===== src/rtl/seg_scan_driver.sv =====
// Double-buffered multiplexed driver for an 8-digit 7-segment array with a valid/ready frame load.
// Optional macro SEG_SCAN_BRIGHT_EN adds a 3-bit per-slot brightness (PWM) input.
module seg_scan_driver #(
    parameter int unsigned NUM_DIG = 8,
    parameter int unsigned DIV     = 5000,
    parameter int unsigned BLANK   = 250
) (
    input  logic                   clk,
    input  logic                   rst_n,
    input  logic [8*NUM_DIG-1:0]   seg_in,
    input  logic                   load_valid,
    output logic                   load_ready,
`ifdef SEG_SCAN_BRIGHT_EN
    input  logic [2:0]             bright,
`endif
    output logic [7:0]             seg_data,
    output logic [NUM_DIG-1:0]     seg_com,
    output logic                   frame_done
);

    localparam int unsigned CW = (DIV > 1) ? $clog2(DIV) : 1;
    localparam int unsigned IW = (NUM_DIG > 1) ? $clog2(NUM_DIG) : 1;

    logic [CW-1:0]        cnt;
    logic [IW-1:0]        idx;
    logic [8*NUM_DIG-1:0] active;
    logic [8*NUM_DIG-1:0] shadow;
    logic                 pending;

    logic                 slot_end;
    logic                 frame_end;
    logic                 load_acc;
    logic                 lit;
    logic [7:0]           data_nxt;
    logic [NUM_DIG-1:0]   com_nxt;

`ifdef SEG_SCAN_BRIGHT_EN
    logic [2:0]           bright_q;
    logic [2:0]           bright_eff;
    logic [2:0]           pwm_ph;
`endif

    assign load_ready = !pending;

    always_comb begin
        slot_end  = (cnt == CW'(DIV - 1));
        frame_end = slot_end && (idx == IW'(NUM_DIG - 1));
        load_acc  = load_valid && !pending;
        lit       = (cnt >= CW'(BLANK));
`ifdef SEG_SCAN_BRIGHT_EN
        // bright is captured at cnt == 0, so the first cycle of a slot uses the live input
        bright_eff = (cnt == '0) ? bright : bright_q;
        pwm_ph     = 3'({3'b000, cnt} - (CW + 3)'(BLANK));
        if (pwm_ph > bright_eff) begin
            lit = 1'b0;
        end
`endif
        com_nxt  = '1;
        data_nxt = '0;
        if (lit) begin
            com_nxt  = ~(NUM_DIG'(1) << idx);
            data_nxt = active[{idx, 3'b000} +: 8];
        end
    end

    always_ff @(posedge clk or negedge rst_n) begin
        if (!rst_n) begin
            cnt        <= '0;
            idx        <= '0;
            active     <= '0;
            shadow     <= '0;
            pending    <= 1'b0;
            seg_data   <= '0;
            seg_com    <= '1;
            frame_done <= 1'b0;
`ifdef SEG_SCAN_BRIGHT_EN
            bright_q   <= 3'd7;
`endif
        end else begin
            seg_data   <= data_nxt;
            seg_com    <= com_nxt;
            frame_done <= frame_end;

            if (slot_end) begin
                cnt <= '0;
                idx <= (idx == IW'(NUM_DIG - 1)) ? '0 : idx + 1'b1;
            end else begin
                cnt <= cnt + 1'b1;
            end

`ifdef SEG_SCAN_BRIGHT_EN
            if (cnt == '0) begin
                bright_q <= bright;
            end
`endif

            // swap needs pending=1 and a load needs pending=0, so they never collide
            if (frame_end && pending) begin
                active  <= shadow;
                pending <= 1'b0;
            end else if (load_acc) begin
                shadow  <= seg_in;
                pending <= 1'b1;
            end
        end
    end

endmodule


===== config.mk =====
export PLATFORM = ihp-sg13g2
export DESIGN_NAME = seg_scan_driver
export DESIGN_NICKNAME = d
export VERILOG_FILES = /design/src/rtl/seg_scan_driver.sv
export SDC_FILE = /design/constraint.sdc
export NUM_CORES = 1
export LEC_CHECK = 0
export ABC_AREA = 1
export BUFFER_PORTS_ARGS = -buffer_cell sg13g2_buf_2
export CORE_ASPECT_RATIO = 1.25
export CORE_MARGIN = 25
export CORE_UTILIZATION = 51
export DETAILED_ROUTE_END_ITERATION = 12
export GPL_TIMING_DRIVEN = 0
export PLACE_DENSITY = 0.78
export SYNTH_ARGS = -nofsm -noshare
export SYNTH_HDL_FRONTEND = slang
export SYNTH_SLANG_ARGS = --single-unit
export TNS_END_PERCENT = 50

===== constraint.sdc =====
create_clock -name clk -period 1 [get_ports clk]
set_input_delay 0.2 -clock clk [delete_from_list [all_inputs] [get_ports clk]]
set_output_delay 0.2 -clock clk [all_outputs]
set_load 0.02 [all_outputs]

===== ihp-sg13g2_excerpts/config.mk =====
# Excerpt of ihp-sg13g2/config.mk
# The design's config.mk overrides what is set with ?=.
export DONT_USE_CELLS += \
sg13g2_lgcp_1 \
sg13g2_sighold \
sg13g2_slgcp_1 \
sg13g2_dfrbp_2
export CORE_MARGIN ?= 17.5
export PLACE_DENSITY ?= 0.65
export MIN_ROUTING_LAYER    ?= Metal2
export MAX_ROUTING_LAYER    ?= Metal5

===== ihp-sg13g2_excerpts/tech.lef =====
# Excerpt of ihp-sg13g2/lef/sg13g2_tech.lef
LAYER Metal2
  TYPE ROUTING ;
  DIRECTION VERTICAL ;
  PITCH 0.48 ;
  WIDTH 0.20 ;
END Metal2
LAYER Metal3
  TYPE ROUTING ;
  DIRECTION HORIZONTAL ;
  PITCH 0.42 ;
  WIDTH 0.20 ;
END Metal3
LAYER Metal4
  TYPE ROUTING ;
  DIRECTION VERTICAL ;
  PITCH 0.48 ;
  WIDTH 0.20 ;
END Metal4
LAYER Metal5
  TYPE ROUTING ;
  DIRECTION HORIZONTAL ;
  PITCH 0.42 ;
  WIDTH 0.20 ;
END Metal5
# Excerpt of ihp-sg13g2/lef/sg13g2_stdcell.lef
SITE CoreSite
  CLASS CORE ;
  SIZE 0.48 BY 3.78 ;
END CoreSite

===== ihp-sg13g2_excerpts/setRC.tcl =====
# Excerpt of ihp-sg13g2/setRC.tcl
# Resistance in kohm and capacitance in pF, per um of wire. Final timing uses extracted values instead.
set_layer_rc -layer Metal2 -resistance 2.53519E-03 -capacitance 1.69121E-04
set_layer_rc -layer Metal3 -resistance 1.54329E-03 -capacitance 1.82832E-04
set_layer_rc -layer Metal4 -resistance 6.31424E-04 -capacitance 1.66454E-04
set_layer_rc -layer Metal5 -resistance 6.84051E-04 -capacitance 8.57431E-05
set_wire_rc -signal -resistance 2.07259E-03 -capacitance 1.73072E-04
set_wire_rc -clock -resistance 2.48603E-03 -capacitance 1.44812E-04

===== ihp-sg13g2_excerpts/cells.lib =====
/* Parts of the Liberty data used for synthesis and timing (excerpt, values as in the source). It
   holds, for a selection of cell families, the type with the most total area after synthesis of run
   1. It also covers part of the worst setup path after layout of run 1. Some of that path's arcs
   have their delay table, in full. The other tables are samples, cut to their first index points.
   Other cells, attributes and tables are omitted. */
/* ihp-sg13g2/lib/sg13g2_stdcell_typ_1p20V_25C.lib */
library (sg13g2_stdcell_typ_1p20V_25C) {
  delay_model : table_lookup;
  capacitive_load_unit (1,pf);
  leakage_power_unit : "1pW";
  time_unit : "1ns";
  voltage_unit : "1V";
  nom_temperature : 25;
  nom_voltage : 1.2;
  operating_conditions (sg13g2_stdcell_typ_1p20V_25C) {
    process : 1;
    temperature : 25;
    voltage : 1.2;
  }
  power_lut_template (POWER_7x7ds1) {
    variable_1 : input_transition_time;
    variable_2 : total_output_net_capacitance;
  }
  lu_table_template (TIMING_DELAY_7x7ds1) {
    variable_1 : input_net_transition;
    variable_2 : total_output_net_capacitance;
  }
  power_lut_template (passive_POWER_7x1ds1) {
    variable_1 : input_transition_time;
  }
  cell (sg13g2_a21oi_1) {
    area : 9.072;
    cell_leakage_power : 114.477;
    pin (Y) {
      direction : "output";
      function : "!((A1*A2)+B1)";
      internal_power () {
        related_pin : "B1";
        rise_power (POWER_7x7ds1) {
          index_1 ("0.0186, 0.0966");
          index_2 ("0.001, 0.0234");
          values ( \
            "0.00220478, 0.00264468", \
            "0.00214634, 0.00240001" \
          );
        }
      }
    }
    pin (A1) {
      direction : "input";
      capacitance : 0.00301392;
      rise_capacitance : 0.00298592;
      fall_capacitance : 0.00304192;
    }
    pin (A2) {
      direction : "input";
      capacitance : 0.00304949;
      rise_capacitance : 0.00309582;
      fall_capacitance : 0.00300316;
    }
    pin (B1) {
      direction : "input";
      capacitance : 0.00287829;
      rise_capacitance : 0.0029488;
      fall_capacitance : 0.00280779;
    }
  }
  cell (sg13g2_buf_2) {
    area : 9.072;
    pin (X) {
      direction : "output";
      function : "A";
      timing () {
        related_pin : "A";
        timing_sense : positive_unate;
        timing_type : combinational;
        cell_fall (TIMING_DELAY_7x7ds1) {
          index_1 ("0.0186, 0.0966, 0.174, 0.3294, 0.6408, 1.263, 2.5074");
          index_2 ("0.001, 0.0468, 0.078, 0.1296, 0.216, 0.36, 0.6");
          values ( \
            "0.0610477, 0.122568, 0.157706, 0.215185, 0.311077, 0.470558, 0.736255", \
            "0.0973287, 0.160149, 0.195372, 0.252816, 0.348678, 0.508213, 0.773823", \
            "0.121182, 0.185907, 0.221283, 0.278717, 0.374545, 0.533945, 0.799671", \
            "0.154834, 0.224317, 0.259635, 0.317004, 0.4127, 0.572011, 0.837483", \
            "0.200369, 0.278554, 0.314848, 0.371552, 0.466412, 0.625818, 0.890958", \
            "0.25536, 0.348347, 0.386094, 0.442896, 0.537948, 0.696205, 0.961124", \
            "0.323575, 0.436744, 0.478766, 0.539276, 0.635419, 0.794093, 1.05872" \
          );
        }
      }
    }
    pin (A) {
      direction : "input";
      capacitance : 0.00261926;
      rise_capacitance : 0.002663;
      fall_capacitance : 0.00257552;
    }
  }
  cell (sg13g2_dfrbpq_1) {
    area : 48.9888;
    cell_leakage_power : 510.516;
    pin (Q) {
      direction : "output";
      function : "IQ";
    }
    pin (CLK) {
      direction : "input";
      capacitance : 0.00276968;
      rise_capacitance : 0.00296935;
      fall_capacitance : 0.00253673;
      internal_power () {
        rise_power (passive_POWER_7x1ds1) {
          index_1 ("0.0186, 0.0966, 0.174");
          values ( \
            "0.0110468, 0.0106605, 0.0106869" \
          );
        }
      }
    }
    pin (D) {
      direction : "input";
      capacitance : 0.00141962;
      rise_capacitance : 0.00140953;
      fall_capacitance : 0.00142972;
    }
    pin (RESET_B) {
      direction : "input";
      capacitance : 0.00508666;
      rise_capacitance : 0.00509659;
      fall_capacitance : 0.00507838;
    }
    ff (IQ,IQN) {
      clear : "RESET_B'";
      clocked_on : "CLK";
      next_state : "D";
    }
  }
  cell (sg13g2_nand2_1) {
    area : 7.2576;
    cell_leakage_power : 81.2456;
    pin (Y) {
      direction : "output";
      function : "!(A*B)";
    }
    pin (A) {
      direction : "input";
      capacitance : 0.00288593;
      rise_capacitance : 0.00292764;
      fall_capacitance : 0.00284422;
    }
    pin (B) {
      direction : "input";
      capacitance : 0.00297812;
      rise_capacitance : 0.00309603;
      fall_capacitance : 0.0028602;
    }
  }
  cell (sg13g2_nand3_1) {
    area : 9.072;
    pin (Y) {
      direction : "output";
      function : "!(A*B*C)";
      timing () {
        related_pin : "B";
        timing_sense : negative_unate;
        timing_type : combinational;
        cell_fall (TIMING_DELAY_7x7ds1) {
          index_1 ("0.0186, 0.0966, 0.174, 0.3294, 0.6408, 1.263, 2.5074");
          index_2 ("0.001, 0.0234, 0.039, 0.0648, 0.108, 0.18, 0.3");
          values ( \
            "0.0533148, 0.188643, 0.281644, 0.435409, 0.692412, 1.12095, 1.83511", \
            "0.0793009, 0.223065, 0.316535, 0.470481, 0.727995, 1.15692, 1.87092", \
            "0.0964369, 0.254611, 0.349713, 0.504202, 0.761771, 1.19054, 1.9057", \
            "0.119542, 0.308527, 0.411013, 0.569884, 0.82877, 1.25777, 1.97299", \
            "0.151558, 0.395689, 0.514605, 0.689952, 0.960926, 1.39386, 2.10871", \
            "0.19783, 0.52577, 0.675432, 0.886294, 1.19177, 1.65365, 2.38264", \
            "0.268195, 0.709684, 0.911292, 1.18024, 1.55747, 2.09096, 2.88425" \
          );
        }
      }
    }
    pin (A) {
      direction : "input";
      capacitance : 0.00287977;
      rise_capacitance : 0.00291574;
      fall_capacitance : 0.0028438;
    }
    pin (B) {
      direction : "input";
      capacitance : 0.00300949;
      rise_capacitance : 0.00311491;
      fall_capacitance : 0.00290407;
    }
    pin (C) {
      direction : "input";
      capacitance : 0.00297917;
      rise_capacitance : 0.00310025;
      fall_capacitance : 0.00285809;
    }
  }
  cell (sg13g2_o21ai_1) {
    area : 9.072;
    cell_leakage_power : 126.64;
    pin (Y) {
      direction : "output";
      function : "!((A1+A2)*B1)";
      timing () {
        related_pin : "A2";
        timing_sense : negative_unate;
        timing_type : combinational;
        cell_rise (TIMING_DELAY_7x7ds1) {
          index_1 ("0.0186, 0.0966, 0.174, 0.3294, 0.6408, 1.263, 2.5074");
          index_2 ("0.001, 0.0234, 0.039, 0.0648, 0.108, 0.18, 0.3");
          values ( \
            "0.0584838, 0.216364, 0.323736, 0.501108, 0.797254, 1.29094, 2.11355", \
            "0.0878974, 0.251992, 0.359716, 0.537206, 0.834034, 1.32767, 2.1505", \
            "0.108542, 0.286795, 0.394957, 0.572486, 0.869307, 1.3633, 2.186", \
            "0.138326, 0.351492, 0.466028, 0.646014, 0.942668, 1.43697, 2.25916", \
            "0.182284, 0.454787, 0.590403, 0.787454, 1.09313, 1.58775, 2.4096", \
            "0.246029, 0.602823, 0.773941, 1.01491, 1.36082, 1.8818, 2.7062", \
            "0.341258, 0.812032, 1.03885, 1.34698, 1.78162, 2.39048, 3.28783" \
          );
        }
      }
    }
    pin (A1) {
      direction : "input";
      capacitance : 0.00337155;
      rise_capacitance : 0.00346418;
      fall_capacitance : 0.00327892;
    }
    pin (A2) {
      direction : "input";
      capacitance : 0.0033406;
      rise_capacitance : 0.00352754;
      fall_capacitance : 0.00315366;
    }
    pin (B1) {
      direction : "input";
      capacitance : 0.00320963;
      rise_capacitance : 0.00329962;
      fall_capacitance : 0.00311964;
    }
  }
}

Use of the excerpt's cells after synthesis of run 1.
Cells by type: dfrbpq_1 (number 162, area of all instances 7936.2 um^2); a21oi_1 (number 84, area of all instances 762.0 um^2); nand2_1 (number 100, area of all instances 725.8 um^2); o21ai_1 (number 66, area of all instances 598.8 um^2); nand3_1 (number 11, area of all instances 99.8 um^2); buf_2 (number 1, area of all instances 9.1 um^2); other types (21) (number 268, area of all instances 2108.0 um^2); all cells (number 692, area of all instances 12239.6 um^2).

Cell delays on the worst setup path of the routed design of run 1. With extracted wires. A load is pins plus wire; the timer also models wire resistance, so a delay can differ from the table's value at that load.

Kind: reg-to-reg. Launch clock arrival: 0.3687 ns.

Arcs: dfrbpq_2 (pins CLK->Q, edges rise->fall, wire delay to the input 0.0000 ns, slew at the input 0.0256 ns, load capacitance 0.0178 pF, arc delay 0.1930 ns); inv_2 (pins A->Y, edges fall->rise, wire delay to the input 0.0002 ns, slew at the input 0.0401 ns, load capacitance 0.0274 pF, arc delay 0.0646 ns); nand3_1 (pins B->Y, edges rise->fall, wire delay to the input 0.0002 ns, slew at the input 0.0647 ns, load capacitance 0.0069 pF, arc delay 0.1058 ns); nor2_2 (pins A->Y, edges fall->rise, wire delay to the input 0.0001 ns, slew at the input 0.0836 ns, load capacitance 0.0086 pF, arc delay 0.0835 ns); nand2_2 (pins A->Y, edges rise->fall, wire delay to the input 0.0001 ns, slew at the input 0.0672 ns, load capacitance 0.0231 pF, arc delay 0.0954 ns); nor2_2 (pins B->Y, edges fall->rise, wire delay to the input 0.0006 ns, slew at the input 0.0846 ns, load capacitance 0.0090 pF, arc delay 0.0766 ns); nand2_2 (pins A->Y, edges rise->fall, wire delay to the input 0.0001 ns, slew at the input 0.0632 ns, load capacitance 0.0217 pF, arc delay 0.0904 ns); buf_2 (pins A->X, edges fall->fall, wire delay to the input 0.0002 ns, slew at the input 0.0799 ns, load capacitance 0.0131 pF, arc delay 0.1060 ns); buf_8 (pins A->X, edges fall->fall, wire delay to the input 0.0002 ns, slew at the input 0.0338 ns, load capacitance 0.0310 pF, arc delay 0.0806 ns); buf_16 (pins A->X, edges fall->fall, wire delay to the input 0.0009 ns, slew at the input 0.0269 ns, load capacitance 0.0744 pF, arc delay 0.0798 ns); buf_16 (pins A->X, edges fall->fall, wire delay to the input 0.0019 ns, slew at the input 0.0292 ns, load capacitance 0.0255 pF, arc delay 0.0725 ns); buf_2 (pins A->X, edges fall->fall, wire delay to the input 0.0005 ns, slew at the input 0.0210 ns, load capacitance 0.0145 pF, arc delay 0.0802 ns); o21ai_1 (pins A2->Y, edges fall->rise, wire delay to the input 0.0002 ns, slew at the input 0.0342 ns, load capacitance 0.0097 pF, arc delay 0.1260 ns).

Arrival time: 1.6285 ns. Required time: 1.2207 ns. Setup slack: -0.4078 ns.

==> reports/metrics.yaml, run 1 <==
vias_per_cell: 6.72
synth_area_sq_um: 12200
core_region_area_sq_um: 23400
mostFrequentLayoutCell: "dfrbpq_1"
num_vias: 6494
wl_metal4_um: 4660
cts_made_buffers: 49
cp_cell_sequence: "inv_2, nand3_1, nor2_2, nand2_2, nor2_2, nand2_2, buf_2, buf_8, buf_16, buf_16, buf_2, o21ai_1"
worstPathBufferInverterCount: 6
wl_um: 34600
cts_buffer_depth: 3
seqPwrFrac_pct: 54.8
crit_path_start_kind: "flop"
ios: 85
chipHeight_um: 223
most-common-layout-cells: "dfrbpq_1 (148), buf_2 (105), inv_1 (87), nand2_1 (84), a21oi_1 (79)"
synth_cell_types: 27
layout.nets: 1033
seq_area_frac_synth_pct: 64.8
avgSynthCellArea_sq_um: 17.7
r2r_cells: 12
violations: "fanout limit, setup timing"
gp_congestion: 0.503
hold_class: "input pin to flop"
portBuffers: 84
r2r-end: "active[59]"
grt_start_max_net_pins: 17
switching_share_pct: 17.2
ir_drop_uv: 8340
intPower_mw: 14.9
track_usage_pct: 9.66
metal4_usage_pct: 1.88
worst_pin_slew_ns: 0.267
wl_metal2_um: 17000
drv_fanout: 1
synth-seq-cells: 162
htreeDepth: 5
grt-ovfl-total: 0
min_from: "seg_in[63]"
pwr-share-comb_pct: 6.4
cts_sinks: 162
grt_pass1_wl_um: 45900
drive_gt1_share_pct: 28.9
maxCapViolations: 0
relSlewSlack_pct: 89.4
dieArea_sq_um: 42100
setup-violations-final: 91
syn_inst: 692
setup.worst_path.end_class: "flop"
status: "finished, violations left"
syn2layout_area_growth_pct: 41.3
finalHoldViolations: 0
fin_skew_ns: 0.0120
slowest_delay_ns: 0.19
tapCellCount: 0
whs_endpoint: "shadow[63]"
leakage_nw: 576
first_pass_iters: 5
fp-row-count: 45
dp.cells: 838
root_buffer: "buf_8"
hpwl_um: 18700
route.metal3.wl_um: 12800
grt_busiest_layer: "Metal2"
rsz0062_at_grt: "yes"
max_freq_ghz: 0.710
post-route-min-period_ns: 1.41
fin_ws_ns: -0.408
switching_power_mw: 3.11
postSynthNetCount: 759
clkPwrFrac_pct: 38.8
reg2reg_from: "cnt[6]"
remaining_drc_errors: 0
yosysWarnings: 1
die_w_um: 189
diodes: 0
worstPathArrival_ns: 1.63
start_util_pct: 52.2
path_delay_family: "buffers and inverters"
hold_path_depth: 3
antenna_found_initial: 0
min_period_over_period_pct: 141
worstSetupPathType: "flop to flop"
slew_viol_final: 0
pwr_density_cell_nw_per_um2: 1040
design_area_sq_um: 17300
crit_slowest_cell: "dfrbpq_2"
clock_latency_ns: 0.38
cts_tree: "done"
place_area_sq_um: 13500
final_cells: 966
use_metal2_pct: 25.4
required_ns: 1.22
path_clk_slew_ns: 0.03
reg2reg_slack_ns: -0.41
avgRoutedWirePerCell_um: 35.8
drtAntennaViolNets: 0
first_global_vias: 6202
critPathMaxFanout: 4
drt_iter0_drc: 684
use_metal3_pct: 12.9
==> how the worst max path moves through the flow <==
stage / cells past startpoint / from / slack, ns / end
6_report: 12 / cnt[6] / -0.41 / active[59]
5_1_grt: 12 / cnt[6] / -0.49 / active[59]
3_5_place_dp: 10 / cnt[2] / -0.57 / active[31]
3_3_place_gp: 1 / rst_n / -1.33 / cnt[2]
2_1_floorplan: 8 / cnt[8] / 0.007 / active[10]
4_1_cts: 12 / cnt[4] / -0.28 / active[62]
==> power by group through the flow <==
stage,clock (mW),combinational (mW),sequential [mW]
after global placement,0,0.834,9.95
after global routing,7.24,1.28,9.93
final,7.01,1.16,9.89
after floorplan,0,0.503,9.91
after CTS,6.85,1.03,9.87
after detailed placement,0,0.917,9.93
==> through the flow <==
stage                     setup TNS, ns  hold slack (ns)  setup slack (ns)  power (mW)  utilization (%)
after global placement          -229.99            0.278             -1.33        10.8             55.5
after detailed placement         -79.08            0.280            -0.573        10.9             57.4
after global routing             -28.42         -0.00831            -0.485        18.4             73.8
after CTS                        -15.90         0.000156            -0.282        17.8             71.5
after floorplan                       0            0.258           0.00714        10.4                -
final                            -21.93          0.00837            -0.408        18.1             73.8
==> what timing repair did <==
item                       in CTS  in global routing
hold buffers                   30                  8
resized for setup             169                 60
pin swaps                      26                 20
setup buffers                  28                 16
hold endpoints to repair       30                  8
setup endpoints to repair     159                167
==> sequential cells by signal, indices dropped and copies added (netlist names) <==
register and count:
idx 3, shadow 64, pending 1, seg_data 8, frame_done 1, active 64
cnt 13, seg_com 8
==> area by class of cell <==
type / instances / area [sq um]
Buffer: 31 / 615
Clock buffer: 49 / 1500
Clock inverter: 2 / 10.9
Fill cell: 820 / 6140
Inverter: 95 / 561
Multi-Input combinational cell: 400 / 3590
Sequential cell: 162 / 7960
Timing Repair Buffer: 227 / 3050
==> tightest hold or removal path: stages <==
cell,delay (ns)
buf_2,0.06
nor2_1,0.03
a21oi_1,0.03
==> routing by layer <==
metal / vias to the layer above / part of all wire, %
Metal5: - / 0.19
Metal4: 10 / 13
Metal3: 518 / 37
Metal2: 3043 / 49
Metal1: 2923 / -
==> cell families after synthesis <==
| group | after synthesis | share of synthesized area [%] |
|---|---|---|
| buffers and inverters | 130 | 7.09 |
| and+or+nand+nor | 228 | 14.6 |
| xor gates and xnor gates | 8 | 0.949 |
| DFF | 162 | 64.8 |
| AOI/OAI and AO/OA | 164 | 12.5 |
==> synthesized netlist by cell type <==
library cell | instances | area (sq um)
nand2b_1 | 1 | 9.07
nor2b_1 | 5 | 45.4
nand2_2 | 3 | 32.7
buf_1 | 21 | 152
nor3_2 | 1 | 16.3
nor2_1 | 79 | 573
nor3_1 | 14 | 127
a21oi_1 | 84 | 762
nand3_1 | 11 | 99.8
nor2b_2 | 1 | 12.7
a22oi_1 | 8 | 86.8
buf_2 | 1 | 9.07
a221oi_1 | 5 | 72.6
inv_1 | 95 | 517
nor4_1 | 1 | 10.9
o21ai_1 | 66 | 599
and3_1 | 4 | 50.8
buf_4 | 13 | 189
nor2_2 | 2 | 21.8
nand4_1 | 4 | 43.5
xor2_1 | 2 | 29.0
a21o_1 | 1 | 12.7
xnor2_1 | 6 | 87.1
and2_1 | 1 | 9.07
nand2_1 | 100 | 726
or2_1 | 1 | 9.07
dfrbpq_1 | 162 | 7940
Power figures use the tool's default switching activity.
==> run 2, diff against run 1 <==
--- a/config.mk
+++ b/config.mk
@@ -9,10 +9,10 @@
 export BUFFER_PORTS_ARGS = -buffer_cell sg13g2_buf_2
 export CORE_ASPECT_RATIO = 1.25
 export CORE_MARGIN = 25
-export CORE_UTILIZATION = 51
+export CORE_UTILIZATION = 30
 export DETAILED_ROUTE_END_ITERATION = 12
 export GPL_TIMING_DRIVEN = 0
-export PLACE_DENSITY = 0.78
+export PLACE_DENSITY = 0.5
 export SYNTH_ARGS = -nofsm -noshare
 export SYNTH_HDL_FRONTEND = slang
 export SYNTH_SLANG_ARGS = --single-unit
==> run 2 against run 1 <==
  * The run still ends with fanout limit, setup timing unresolved
  * Largest power group unchanged
  * Die area grew 51%
  * Clock-buffer cell count is the same
  * Sequential share of layout area grew 0.41 points
  * Worst setup slack gained 0.16 ns
  * First-iteration DRC count shrank 67%
  * Global-route usage shrank 3.8 points
  * Utilization shrank 31 points
  * Largest cell class unchanged
  * Fmax grew 13%
  * Highest routed layer is now Metal4
  * Power shrank 1.2%
  * Flip-flop and latch count is the same
  * Combinational power shrank 4%
  * Sequential power shrank 0.4%
==> reports/metrics.yaml, run 2 (synthesis gave the netlist of run 1 again) <==
critPathMaxFanout: 8  # was 4
antenna_found_initial: 0  # unchanged
fp-row-count: 59  # was 45
layout.nets: 1045  # was 1033
final_cells: 978  # was 966
relSlewSlack_pct: 90.2  # was 89.4%
drtAntennaViolNets: 0  # unchanged
syn2layout_area_growth_pct: 40.0  # was 41.3%
core_region_area_sq_um: 40100  # was 23400 sq um
first_pass_iters: 5  # unchanged
cts_tree: "done"  # unchanged
pwr_density_cell_nw_per_um2: 1040  # about the same
drv_fanout: 1  # unchanged
violations: "fanout limit, setup timing"  # unchanged
root_buffer: "buf_8"  # unchanged
track_usage_pct: 5.82  # was 9.66%
status: "finished, violations left"  # unchanged
leakage_nw: 1570  # was 576 nW
maxCapViolations: 0  # unchanged
htreeDepth: 5  # unchanged
grt_pass1_wl_um: 41700  # was 45900 um
finalHoldViolations: 0  # unchanged
drt_iter0_drc: 228  # was 684
utilization_pct: 42.7  # was 73.8%
rsz0062_at_grt: "yes"  # unchanged
wl_um: 27700  # was 34600 um
vias_per_cell: 5.60  # was 6.72
chipHeight_um: 276  # was 223 um
slew_viol_final: 0  # unchanged
hold_slack_ns: 0.0163  # was 0.00837 ns
fin_skew_ns: 0.00623  # was 0.0120 ns
hold_class: "input pin to flop"  # unchanged
grt_start_max_net_pins: 17  # unchanged
place_area_sq_um: 13500  # unchanged
min_period_over_period_pct: 125  # was 141%
ios: 85  # unchanged
mostFrequentLayoutCell: "dfrbpq_1"  # unchanged
dp.cells: 838  # unchanged
setup-violations-final: 78  # was 91
grt-ovfl-total: 0  # unchanged
most-common-layout-cells: "dfrbpq_1 (148), buf_2 (99), nand2_1 (92), inv_1 (89), a21oi_1 (80)"  # was dfrbpq_1 (148), buf_2 (105), inv_1 (87), nand2_1 (84), a21oi_1 (79)
cts_made_buffers: 49  # unchanged
seqCellArea_sq_um: 7960  # unchanged
design_area_sq_um: 17100  # was 17300 sq um
gp_congestion: 0.480  # was 0.503
reg_top3: "active (64), shadow (64), cnt (13)"  # unchanged
worst_pin_slew_ns: 0.245  # was 0.267 ns
fin_ws_ns: -0.248  # was -0.408 ns
tapCellCount: 0  # unchanged
hpwl_um: 21000  # was 18700 um
worstPathArrival_ns: 1.49  # was 1.63 ns
path_clk_slew_ns: 0.03  # about the same
diodes: 0  # unchanged
ir_drop_uv: 19400  # was 8340 uV
num_vias: 5475  # was 6494
cts_buffer_depth: 3  # unchanged
post-route-min-period_ns: 1.25  # was 1.41 ns
worstSetupPathType: "flop to flop"  # unchanged
clock_latency_ns: 0.37  # was 0.38 ns
multi_input_area_sq_um: 3560  # was 3590 sq um
dieArea_sq_um: 63600  # was 42100 sq um
required_ns: 1.24  # was 1.22 ns
cts_sinks: 162  # unchanged
remaining_drc_errors: 0  # unchanged
max_freq_ghz: 0.801  # was 0.710 GHz
power.total_mw: 17.8  # was 18.1 mW
setup-tns-final_ns: -15.21  # was -21.93 ns
die_w_um: 231  # was 189 um
first_global_vias: 5848  # was 6202
crit_path_start_kind: "flop"  # unchanged
start_util_pct: 30.5  # was 52.2%
dp_slack_ns: -0.632  # was -0.573 ns
setup.worst_path.end_class: "flop"  # unchanged
avgRoutedWirePerCell_um: 28.3  # was 35.8 um
portBuffers: 84  # unchanged
fillers: 2432  # was 820
drive_gt1_share_pct: 26.3  # was 28.9%
==> run 2: layout make-up <==
type | instances | area share (%)
Clock inverter | 2 | 0.0635
Inverter | 95 | 3.19
Multi-Input combinational cell | 400 | 20.7
Clock buffer | 49 | 8.78
Sequential cell | 162 | 46.5
Buffer | 33 | 3.29
Timing Repair Buffer | 237 | 17.5
==> run 2: worst max-delay path: stages (launching register included) <==
cell and delay (ns):
dfrbpq_2 0.19, nor2_2 0.07, nand3_1 0.08, nor2_1 0.08, nand2_2 0.11, nor2_2 0.08
nand2_2 0.08, buf_8 0.09, buf_16 0.08, buf_8 0.08, buf_8 0.08, o21ai_1 0.09
==> run 2: path summary, 6_finish.rpt <==
kind	cells after the start	end	startpoint	slack [ns]
min in group asynchronous	2	idx[2]	rst_n	0.23
worst min-delay path	3	shadow[32]	seg_in[32]	0.02
worst min register to register	1	cnt[0]	cnt[0]	0.27
worst max-delay path	11	active[35]	cnt[11]	-0.25
max in group asynchronous	4	active[30]	rst_n	0.20
worst max register to register	11	active[35]	cnt[11]	-0.25
==> run 2: power by group <==
group	internal [mW]	total [mW]	switching (mW)
Clock	4.75	6.88	2.13
Combinational	0.481	1.11	0.629
Sequential	9.75	9.85	0.106
Total	15.0	17.8	2.87
==> run 2: per-layer routing <==
layer	global-route usage (%)	routed length, um	up-vias
Metal5	0	0	-
Metal2	14.8	15300	2453
Metal3	9.04	11900	78
Metal1	-	-	2944
Metal4	0.0949	545	0
==> run 2: what timing repair did <==
action,in CTS,in global routing
gates cloned,0,0
setup endpoints to repair,151,142
hold buffers,44,15
setup buffers,17,15
gates resized for setup,144,37
pin swaps,19,17
endpoints found under the hold margin,44,15
